File: config.mk
export PLATFORM = asap7
export DESIGN_NAME = mips_cpu_test_monitor
export DESIGN_NICKNAME = d
export VERILOG_FILES = /design/src/rtl/mips_cpu_test_monitor.sv
export SDC_FILE = /design/constraint.sdc
export NUM_CORES = 1
export LEC_CHECK = 0
export ABC_AREA = 1
export BUFFER_PORTS_ARGS = -buffer_cell BUFx2_ASAP7_75t_R
export CAP_MARGIN = 0
export CORE_AREA = 1 1 10.1 19.3
export CORNER = WC
export DETAILED_ROUTE_END_ITERATION = 8
export DIE_AREA = 0 0 11.1 20.3
export PLACE_DENSITY = 0.95
export SYNTH_ARGS = -nofsm -noshare
export SYNTH_HDL_FRONTEND = slang
export SYNTH_SLANG_ARGS = --single-unit
File: constraint.sdc
# times in ps, capacitances in fF
create_clock -name clk -period 1020 [get_ports clk]
set_clock_uncertainty 15 [all_clocks]
set_input_delay 153 -clock clk [delete_from_list [all_inputs] [get_ports clk]]
set_output_delay 153 -clock clk [all_outputs]
set_load 1 [all_outputs]
File: src/rtl/mips_cpu_test_monitor.sv
// mips_cpu_test_monitor: end-of-program checker (boot/halt/timeout; PC stall when MIPS_MON_STALL_DETECT_EN is defined)
module mips_cpu_test_monitor #(
  parameter logic [31:0] RESET_VECTOR   = 32'hBFC00000,
  parameter logic [31:0] HALT_ADDR      = 32'h00000000,
  parameter logic [31:0] EXPECTED_V0    = 32'h00000001,
  parameter int          TIMEOUT_CYCLES = 200,
  parameter int          CNT_W          = 16,
  parameter int          STALL_LIMIT    = 8
) (
  input  logic             clk,
  input  logic             reset,
  input  logic             clk_enable,
  input  logic             active,
  input  logic [31:0]      instr_address,
  input  logic [31:0]      register_v0,
  output logic             done,
  output logic             pass,
  output logic [2:0]       fail_code,
  output logic [CNT_W-1:0] cycle_count,
  output logic [CNT_W-1:0] fetch_count,
  output logic [31:0]      v0_at_halt
);
  localparam logic [1:0] S_BOOT = 2'd0, S_RUN = 2'd1, S_DONE = 2'd2;
  logic [1:0] state;
  logic [31:0] prev_addr;
  logic [CNT_W-1:0] cycle_inc, fetch_inc;
  logic timeout, changed, v0_ok;
  assign cycle_inc = &cycle_count ? cycle_count : cycle_count + 1'b1;
  assign fetch_inc = &fetch_count ? fetch_count : fetch_count + 1'b1;
  assign timeout   = cycle_count == CNT_W'(TIMEOUT_CYCLES - 1);
  assign changed   = instr_address != prev_addr;
  assign v0_ok     = register_v0 == EXPECTED_V0;
`ifdef MIPS_MON_STALL_DETECT_EN
  localparam int SW = $clog2(STALL_LIMIT + 1);
  logic [SW-1:0] stall_cnt, stall_next;
  logic stall_hit;
  assign stall_next = changed ? '0 : stall_cnt + 1'b1;
  assign stall_hit  = stall_next == SW'(STALL_LIMIT);
  always_ff @(posedge clk)
    if (reset) stall_cnt <= '0;
    else if (clk_enable && state == S_RUN && instr_address != HALT_ADDR && active) stall_cnt <= stall_next;
`endif
  always_ff @(posedge clk) begin
    if (reset) begin
      state       <= S_BOOT;
      done        <= 1'b0;
      pass        <= 1'b0;
      fail_code   <= 3'd0;
      cycle_count <= '0;
      fetch_count <= '0;
      v0_at_halt  <= '0;
      prev_addr   <= '0;
    end else if (clk_enable) begin
      case (state)
        S_BOOT:
          if (instr_address == RESET_VECTOR && active) begin
            state       <= S_RUN;
            prev_addr   <= instr_address;
            cycle_count <= cycle_inc;
          end else if (timeout) begin
            state     <= S_DONE;
            done      <= 1'b1;
            fail_code <= 3'd3;
          end else cycle_count <= cycle_inc;
        S_RUN:
          // halt is checked first so it wins over inactivity, stall and timeout
          if (instr_address == HALT_ADDR) begin
            state      <= S_DONE;
            done       <= 1'b1;
            v0_at_halt <= register_v0;
            pass       <= v0_ok;
            fail_code  <= v0_ok ? 3'd0 : 3'd1;
          end else if (!active) begin
            state     <= S_DONE;
            done      <= 1'b1;
            fail_code <= 3'd3;
          end
`ifdef MIPS_MON_STALL_DETECT_EN
          else if (stall_hit) begin
            state     <= S_DONE;
            done      <= 1'b1;
            fail_code <= 3'd4;
          end
`endif
          else if (timeout) begin
            state     <= S_DONE;
            done      <= 1'b1;
            fail_code <= 3'd2;
          end else begin
            cycle_count <= cycle_inc;
            fetch_count <= changed ? fetch_inc : fetch_count;
            prev_addr   <= instr_address;
          end
        default: ;
      endcase
    end
  end
endmodule
==> results by group, run 1 <==
CTS
  – TritonCTS Buffers: 9
  – Clock root buffer: BUFx4
  – Buffer count from post-CTS setup fixing: 0
  – Resized cells post-CTS: 0
  – CTS Hold Bufs: 0
  – H-tree levels: 3
  – Worst-skew pair later-pin latency: 97 ps
  – Clock sinks: 102
  – CTS tree: done
  – Max clock buf depth: 2
  – Clk pin slew, worst setup/hold paths: 44 ps

Synthesis
  – Area of the mapped netlist: 100 sq um
  – Top post-synthesis cells by count: 102 x DFFHQNx1, 87 x OAI21x1, 83 x NOR2x1
  – Xor/xnor share of the synthesized area: 6.88%
  – Synth cell types: 33
  – Post-synthesis adder-cell area fraction: 0%
  – Yosys Warn Count: 1
  – Synthesized instance count: 782
  – Most common cell in the synthesized netlist: DFFHQNx1
  – Top cell type's share of synthesized area: 29.7%
  – Main combinational cell family by area after synthesis: simple AND/OR/NAND/NOR gates
  – Yosys reg bits: 102
  – Syn avg cell area: 0.128 sq um
  – Compound-gate portion of the synthesized area: 21.7%
  – Syn_nets: 850
  – Async set-or-reset flop fraction in the synthesized netlist: 0%
  – Area leader, netlist: DFFHQNx1
  – Top FF cell, synth: DFFHQNx1
  – Simple-gate share of the synthesized area: 33.5%
  – Synth top area cells: DFFHQNx1 30%, OAI21x1 10%, AOI21x1 8.1%
  – Register area share after synthesis: 29.7%

Timing
  – Final Max Slew Viols: 0
  – Final Cycle Share: 61.4%
  – Max-Slew Margin vs Limit: 14.4%
  – Peak Freq: 1600 MHz
  – Tmin final: 627 ps
  – RSZ-0062 raised after global routing: false
  – Post-route setup TNS: 0 ps
  – WHS: 63.7 ps
  – Setup ws final: 393 ps
  – Final setup fails: 0
  – Worst-Margin Slew: 274 ps
  – Final hold violations: 0

Critical path
  – CP Class: reg -> reg
  – Critical path endpoint category: flip-flop
  – End of the critical path: fetch_count[0]
  – Worst R2R Start: fetch_count[1]
  – Worst EP required: 1084 ps
  – Register-to-register setup slack: 393 ps
  – Crit path launch: fetch_count[1]
  – Critical-path maximum fanout: 17
  – Reg2Reg Depth: 8
  – CP Data Arrival Time: 691 ps
  – FF-to-FF End: fetch_count[0]
  – Startpoint types: flip-flop

Drt
  – DR iter-0 viols: 57
  – Routed Antenna Nets: 0
  – Drt pass-1 iters: 3
  – Via count: 6643
  – Vias/cell: 6.43
  – DRT Wirelength: 1900 um
  – Wirelength per Cell: 1.84 um
  – Number of remaining DRC errors: 0

Floorplan
  – Site Rows: 67
  – Starting Density: 61.1%
  – Die Ht: 20.3 um
  – Core area: 164 sq um
  – Num ports: 137
  – Die Span X: 11.1 um
  – Die Area: 225 sq um

GRT
  – Vias in the first global route: 6675
  – GRT overflow: 0
  – Largest net degree at the start of global routing: 66
  – First-pass GRT wire length: 3050 um
  – GRT Util Overall: 10.6%

Pwr
  – Max rail drop VDD: 0.663 mV
  – Leak: 1380 nW
  – Cell Pwr Density: 1420 nW/um^2

Layout
  – Antenna cells: 0
  – Nets: 963
  – Filler cells: 832
  – Syn-to-layout area delta: 11.8%
  – Layout cell share with drive strength beyond 1: 34.6%

Placed design
  – Placement Setup Slack: 302 ps
  – Routability cong.: 0.555
  – I/O Buffers: 135
  – Detailed Place HPWL: 1550 um

Flow run
  – Max cap viols: 0

Worst hold path
  – Hold crit path type: reg -> reg

Outcome
  – Status: completed
area by class of cell:
cell class	count	area, sq um	area share, %
clock buffer	11	1.06	0.950
clock inverter	4	0.292	0.260
tap	134	3.91	3.49
inverter	92	4.32	3.85
multi-input combinational	546	62.2	55.5
timing repair buffer	143	10.5	9.38
sequential	102	29.7	26.5
tie	1	0.0437	0.0390
power breakdown:
part	total, W	internal [W]	switching, W
clock	0.0000458	0.0000153	0.0000304
sequential	0.0000932	0.0000927	0.000000298
combinational	0.0000202	0.00000735	0.0000118
registers in the layout, indices dropped and copies added, names as in the netlist:
name / flops
prev_addr: 32
cycle_count: 16
done: 1
fail_code: 2
v0_at_halt: 32
state: 2
pass: 1
fetch_count: 16
metal layers:
layer	routed length [um]	vias up	part of all wire [%]	GRT usage (%)
M7	0	-	0	0
M5	112	0	5.9	4.49
M1	-	2727	-	-
M3	1130	277	59	26.1
M2	534	3542	28	17.0
M6	0	0	0	0
M4	124	97	6.5	2.90
kinds of logic after synthesis:
group | count (synthesis)
other | 1
AO/OA/AOI/OAI | 191
buffers and inverters | 133
flip-flops | 102
AND/OR/NAND/NOR | 312
XOR/XNOR | 43
per-stage QoR:
step,instance area [sq um],util [%],instances,power (W)
after floorplan,100,-,782,0.000110
after global placement,111,67.5,1018,0.000117
after detailed placement,111,67.5,1018,0.000118
after CTS,112,68.3,1033,0.000160
after global routing,112,68.3,1033,0.000163
final,112,68.3,1033,0.000159
cells in the final DEF, fill, tap and decap left out, drive strengths merged:
master / instances
BUF: 154
NOR2: 111
DFFHQN: 102
INV: 96
OAI21: 87
AOI21: 70
NAND2: 67
AND2: 48
NAND3: 44
XOR2: 28
AND3: 28
AO21: 23
XNOR2: 15
AND4: 5
NOR3: 4
OA21: 4
OR3: 3
OAI22: 3
AO22: 3
OR2: 1
OR4: 1
AOI22: 1
TIELO: 1
worst min path at each step:
| stage | to | cells after the start | slack, ps | from |
|---|---|---|---|---|
| after detailed placement | pass | 1 | 65 | pass |
| after floorplan | pass | 1 | 61 | pass |
| after global routing | pass | 1 | 69 | pass |
| final | pass | 1 | 64 | pass |
| after global placement | pass | 1 | 65 | pass |
| after CTS | pass | 1 | 65 | pass |
worst max-delay path, cell delays in order (launching register included):
cell and delay, ps:
DFFHQNx1 102, NOR2x1 39, AND2x2 49, AND3x1 58
AOI21x1 29, NAND3x2 90, NOR2x2 135, AND2x2 67
NOR2x1 17
No activity file was read; power rests on OpenSTA's default activity.
==> run 2: changes to the inputs <==
CORE_AREA = 1 1 11 21   (was 1 1 10.1 19.3)
DIE_AREA = 0 0 12 22   (was 0 0 11.1 20.3)
PLACE_DENSITY = 0.87   (was 0.95)
clock period = 550 ps   (was 1020 ps; I/O delays follow)
==> run 2 against run 1 <==
Fmax grew 25%. Setup slack lost 340 ps. Hold slack got worse by 58 ps. Power rose by 110%. Largest power group unchanged. Final area is 3.9% higher. Count of clock-buffer cells in the layout rose by 5. Sequential cell count did not move. Die area increased by 17%. First-iteration DRC count is 37% higher. Sequential power rose by 86%. Sequential share of layout area is 1.0 points lower.
==> results by group, run 2 (same netlist as run 1, synthesis figures left out) <==
Timing
  – Final setup fails: 0
  – Final Cycle Share: 90.8%
  – Final Max Slew Viols: 0
  – Setup ws final: 50.5 ps
  – Peak Freq: 2000 MHz
  – Worst-Margin Slew: 279 ps
  – RSZ-0062 raised after global routing: false
  – Max-Slew Margin vs Limit: 12.9%
  – Tmin final: 500 ps
  – Post-route setup TNS: 0 ps
  – Final hold violations: 0

Drt
  – DRT Wirelength: 1980 um
  – Vias/cell: 6.37
  – DR iter-0 viols: 78
  – Drt pass-1 iters: 4
  – Wirelength per Cell: 1.84 um
  – Routed Antenna Nets: 0
  – Via count: 6869
  – Number of remaining DRC errors: 0

Critical path
  – Reg2Reg Depth: 9
  – Worst path top cell family by delay: simple AND/OR/NAND/NOR gates
  – Slowest stage delay, CP: 105 ps
  – Register-to-register setup slack: 50 ps
  – CP Class: reg -> reg
  – Worst EP required: 612 ps
  – Worst R2R Start: cycle_count[1]
  – Crit-path cells: NOR2x1 -> AND2x2 -> AND3x1 -> AOI21x1 -> AO21x1 -> NAND2x1 -> BUFx6f -> OAI21x1 -> NOR2x2
  – Slowest library cell on the worst path: DFFHQNx1
  – Critical path endpoint category: flip-flop
  – FF-to-FF End: prev_addr[6]
  – Startpoint types: flip-flop
  – CP Data Arrival Time: 562 ps
  – Critical-path maximum fanout: 33
  – Crit path buffers/inverters: 1

Floorplan
  – Die Area: 264 sq um
  – Core area: 196 sq um
  – Site Rows: 73
  – Num ports: 137
  – Die Ht: 22 um
  – Die Span X: 12 um
  – Starting Density: 51.2%

Layout
  – Antenna cells: 0
  – Area of the multi-input gates: 62.2 sq um
  – Nets: 995
  – Filler cells: 1007
  – Most common cell after layout, fill and taps aside: BUFx2
  – Final instance area: 116 sq um
  – Largest registers: prev_addr x32, v0_at_halt x32
  – Sequential cell area: 29.7 sq um
  – Syn-to-layout area delta: 16.2%
  – Layout cell share with drive strength beyond 1: 36.9%
  – Leading cell types in the layout, fill and taps excluded: 159 x BUFx2, 102 x DFFHQNx1, 87 x OAI21x1, 83 x NOR2x1, 79 x INVx1

Placed design
  – Placement Cell Area: 113 sq um
  – Detailed Place HPWL: 1570 um
  – Routability cong.: 0.568
  – I/O Buffers: 135
  – Placement Setup Slack: 38.2 ps

CTS
  – Clock root buffer: BUFx4
  – Worst-skew pair later-pin latency: 99 ps
  – CTS tree: done
  – H-tree levels: 3
  – Resized cells post-CTS: 0
  – TritonCTS Buffers: 9
  – Clock sinks: 102
  – Clk pin slew, worst setup/hold paths: 47 ps
  – Max clock buf depth: 2

Pwr
  – Max rail drop VDD: 1.79 mV
  – Leak: 1480 nW
  – Cell Pwr Density: 2810 nW/um^2

Worst hold path
  – Hold Crit Depth: 3
  – HP Start: instr_address[30]
  – Hold crit path type: in -> reg
  – Hold Path End: prev_addr[30]

GRT
  – First-pass GRT wire length: 3150 um
  – Largest net degree at the start of global routing: 64
  – GRT overflow: 0
  – Vias in the first global route: 6760
  – GRT Util Overall: 9.23%

Flow run
  – Max cap viols: 0

Outcome
  – Status: completed
[run 2: changes by cell type in the layout (fill, tap and decap cells not counted), sizes merged]
| cell | previous run | this run |
|---|---|---|
| BUF | 154 | 191 |
| INV | 96 | 92 |
[run 2: how the worst max path moves through the flow]
stage | depth (start not counted) | endpoint | startpoint | slack (ps)
after floorplan | 12 | prev_addr[1] | instr_address[23] | 91
after global placement | 11 | prev_addr[6] | instr_address[4] | 40
after detailed placement | 11 | cycle_count[12] | instr_address[4] | 38
after CTS | 9 | prev_addr[5] | cycle_count[1] | 54
after global routing | 9 | prev_addr[3] | cycle_count[1] | 37
final | 9 | prev_addr[6] | cycle_count[1] | 50
[run 2: layout make-up]
type | count | area share (%)
multi-input combinational | 546 | 53.4
sequential | 102 | 25.5
timing repair buffer | 175 | 11.8
inverter | 92 | 3.71
tap | 146 | 3.66
clock buffer | 16 | 1.88
tie | 1 | 0.0376
[run 2: timing repair]
action                    4_1_cts  5_1_grt
setup buffers                   0        0
hold endpoints to repair        0       18
hold buffers                    0       18
[run 2: worst min-delay path, cell delays in order]
cell     delay [ps]
BUFx2            31
OAI21x1          20
NOR2x1           14
[run 2: stage by stage]
| step | util (%) | power (W) | hold slack [ps] | std cells |
|---|---|---|---|---|
| 3_5_place_dp | 57.7 | 0.000217 | 64.9 | 1044 |
| 5_1_grt | 59.5 | 0.000335 | 0.00949 | 1078 |
| 6_report | 59.5 | 0.000327 | 5.32 | 1078 |
| 2_1_floorplan | - | 0.000203 | 60.6 | 782 |
| 4_1_cts | 58.8 | 0.000327 | 0.505 | 1060 |
| 3_3_place_gp | 57.7 | 0.000217 | 63.1 | 1044 |
[run 2: routing by layer]
layer | routed length (um) | up-vias | track usage, % | part of all wire [%]
M6 | 0 | 0 | 0 | 0
M7 | 0 | - | 0 | 0
M3 | 1160 | 328 | 22.2 | 59
M5 | 87 | 0 | 3.76 | 4.4
M2 | 601 | 3665 | 16.1 | 30
M1 | - | 2792 | - | -
M4 | 131 | 84 | 2.30 | 6.6
[run 2: report_power, final]
part / switching (W) / leakage [nW] / internal, W
clock: 0.0000576 / 39.8 / 0.0000583
sequential: 0.000000543 / 256 / 0.000172
combinational: 0.0000224 / 1190 / 0.0000149
==> run 3: changes to the inputs <==
SKIP_CTS_REPAIR_TIMING = 1   (was default)
clock period = 400 ps   (was 550 ps; I/O delays follow)
==> run 3 against run 2 <==
The flow now finishes with violations (setup timing). Critical path depth up 1. Non-clock buffer count up 161. Highest routed layer unchanged. Count of clock-buffer cells in the layout down 3. Combinational power up 73%.
==> results by group, run 3 (same netlist as run 1, synthesis figures left out) <==
Outcome
  – Status: complete, but fails checks
  – Failing checks: setup timing

Layout
  – Largest registers: prev_addr x32, v0_at_halt x32
  – Most common cell after layout, fill and taps aside: BUFx2
  – Post-Layout Cell Count: 1238
  – Nets: 1156
  – Filler cells: 918
  – Final instance area: 132 sq um
  – Leading cell types in the layout, fill and taps excluded: 258 x BUFx2, 102 x DFFHQNx1, 87 x OAI21x1, 81 x NOR2x1, 71 x INVx1
  – Antenna cells: 0
  – Syn-to-layout area delta: 32.1%
  – Layout cell share with drive strength beyond 1: 48.6%

Drt
  – Vias/cell: 6.16
  – Number of remaining DRC errors: 0
  – Via count: 7622
  – Wirelength per Cell: 1.82 um
  – DRT Wirelength: 2250 um
  – DR iter-0 viols: 90
  – Routed Antenna Nets: 0
  – Drt pass-1 iters: 4

Flow run
  – Max cap viols: 0

Timing
  – Worst-Margin Slew: 129 ps
  – RSZ-0062 raised after global routing: true
  – Post-route setup TNS: -2494 ps
  – Final hold violations: 0
  – Peak Freq: 2280 MHz
  – Final setup fails: 98
  – Final Cycle Share: 109%
  – Setup ws final: -37.7 ps
  – Final Max Slew Viols: 0
  – Max-Slew Margin vs Limit: 59.7%
  – Tmin final: 438 ps

CTS
  – Max clock buf depth: 2
  – H-tree levels: 3
  – Clock sinks: 102
  – Worst-skew pair later-pin latency: 100 ps
  – Clk pin slew, worst setup/hold paths: 45 ps
  – CTS tree: done
  – TritonCTS Buffers: 9
  – Clock root buffer: BUFx4

Placed design
  – Placement Cell Area: 125 sq um
  – Placement Setup Slack: -74.2 ps
  – Placed insts: 1173
  – I/O Buffers: 135
  – Routability cong.: 0.561
  – Detailed Place HPWL: 1750 um

Critical path
  – Slowest stage delay, CP: 92 ps
  – Worst path top cell family by delay: simple AND/OR/NAND/NOR gates
  – Slowest library cell on the worst path: DFFHQNx1
  – Levels on crit path: 10
  – Crit-path cells: NOR2x1 -> AND2x2 -> AND3x1 -> AOI21x1 -> AO21x1 -> NAND2x2 -> BUFx6f -> BUFx6f -> OAI21x1 -> NOR2x1
  – CP Class: reg -> reg
  – CP Data Arrival Time: 502 ps
  – Startpoint types: flip-flop
  – Crit path buffers/inverters: 2
  – Critical path endpoint category: flip-flop
  – Reg2Reg Depth: 10
  – Critical-path maximum fanout: 5
  – Worst EP required: 464 ps

GRT
  – Largest net degree at the start of global routing: 37
  – GRT overflow: 0
  – Vias in the first global route: 7431
  – GRT Util Overall: 9.97%
  – First-pass GRT wire length: 3390 um

Floorplan
  – Site Rows: 73
  – Die Span X: 12 um
  – Core area: 196 sq um
  – Die Area: 264 sq um
  – Die Ht: 22 um
  – Num ports: 137
  – Starting Density: 51.2%

Worst hold path
  – Hold Crit Depth: 4
  – Hold crit path type: in -> reg

Pwr
  – Flop pwr share: 53.8%
  – Cell Pwr Density: 3330 nW/um^2
  – Leak: 1870 nW
  – Clk pwr share: 31.1%
  – Switching Share: 26.2%
  – Internal power: 0.000324 W
  – Switching power: 0.000115 W
  – Max rail drop VDD: 1.81 mV
  – Combinational power share: 15.1%
[run 3: routing by layer]
| layer | track usage [%] | routed length [um] | vias up |
|---|---|---|---|
| M7 | 0 | 0 | - |
| M6 | 0 | 0 | 0 |
| M5 | 4.23 | 128 | 0 |
| M4 | 2.16 | 116 | 106 |
| M3 | 24.7 | 1320 | 335 |
| M2 | 16.6 | 685 | 4072 |
| M1 | - | - | 3109 |
[run 3: worst paths after layout]
| kind | startpoint | endpoint | slack, ps |
|---|---|---|---|
| max reg2reg | cycle_count[1] | prev_addr[30] | -38 |
| min reg2reg | pass | pass | 63 |
| min | register_v0[14] | v0_at_halt[14] | 7 |
| max | cycle_count[1] | prev_addr[30] | -38 |
[run 3: tightest hold or removal path: stages]
cell	delay (ps)
BUFx2	23
BUFx2	30
NAND3x1	22
AOI21x1	14
[run 3: final cells by class]
type | instances | area [sq um] | area share (%)
clock buffer | 13 | 1.56 | 1.18
clock inverter | 2 | 0.146 | 0.110
inverter | 92 | 4.46 | 3.37
multi-input combinational | 546 | 63.7 | 48.1
sequential | 102 | 29.7 | 22.5
tap | 146 | 4.26 | 3.22
tie | 1 | 0.0437 | 0.0330
timing repair buffer | 336 | 28.5 | 21.5
[run 3: stage by stage]
stage / hold WS [ps] / power (W) / utilization (%)
final: 7.26 / 0.000441 / 67.6
after global routing: 0.0530 / 0.000451 / 67.6
after CTS: -23.4 / 0.000437 / 64.5
after detailed placement: 63.6 / 0.000309 / 63.6
after global placement: 62.9 / 0.000309 / 63.6
after floorplan: 56.1 / 0.000280 / -
[run 3: power by group through the flow]
stage | combinational, W | clock [W] | sequential [W]
2_1_floorplan | 0.0000325 | 0 | 0.000248
3_3_place_gp | 0.0000610 | 0 | 0.000248
3_5_place_dp | 0.0000615 | 0 | 0.000248
4_1_cts | 0.0000616 | 0.000138 | 0.000237
5_1_grt | 0.0000694 | 0.000145 | 0.000237
6_report | 0.0000667 | 0.000137 | 0.000237
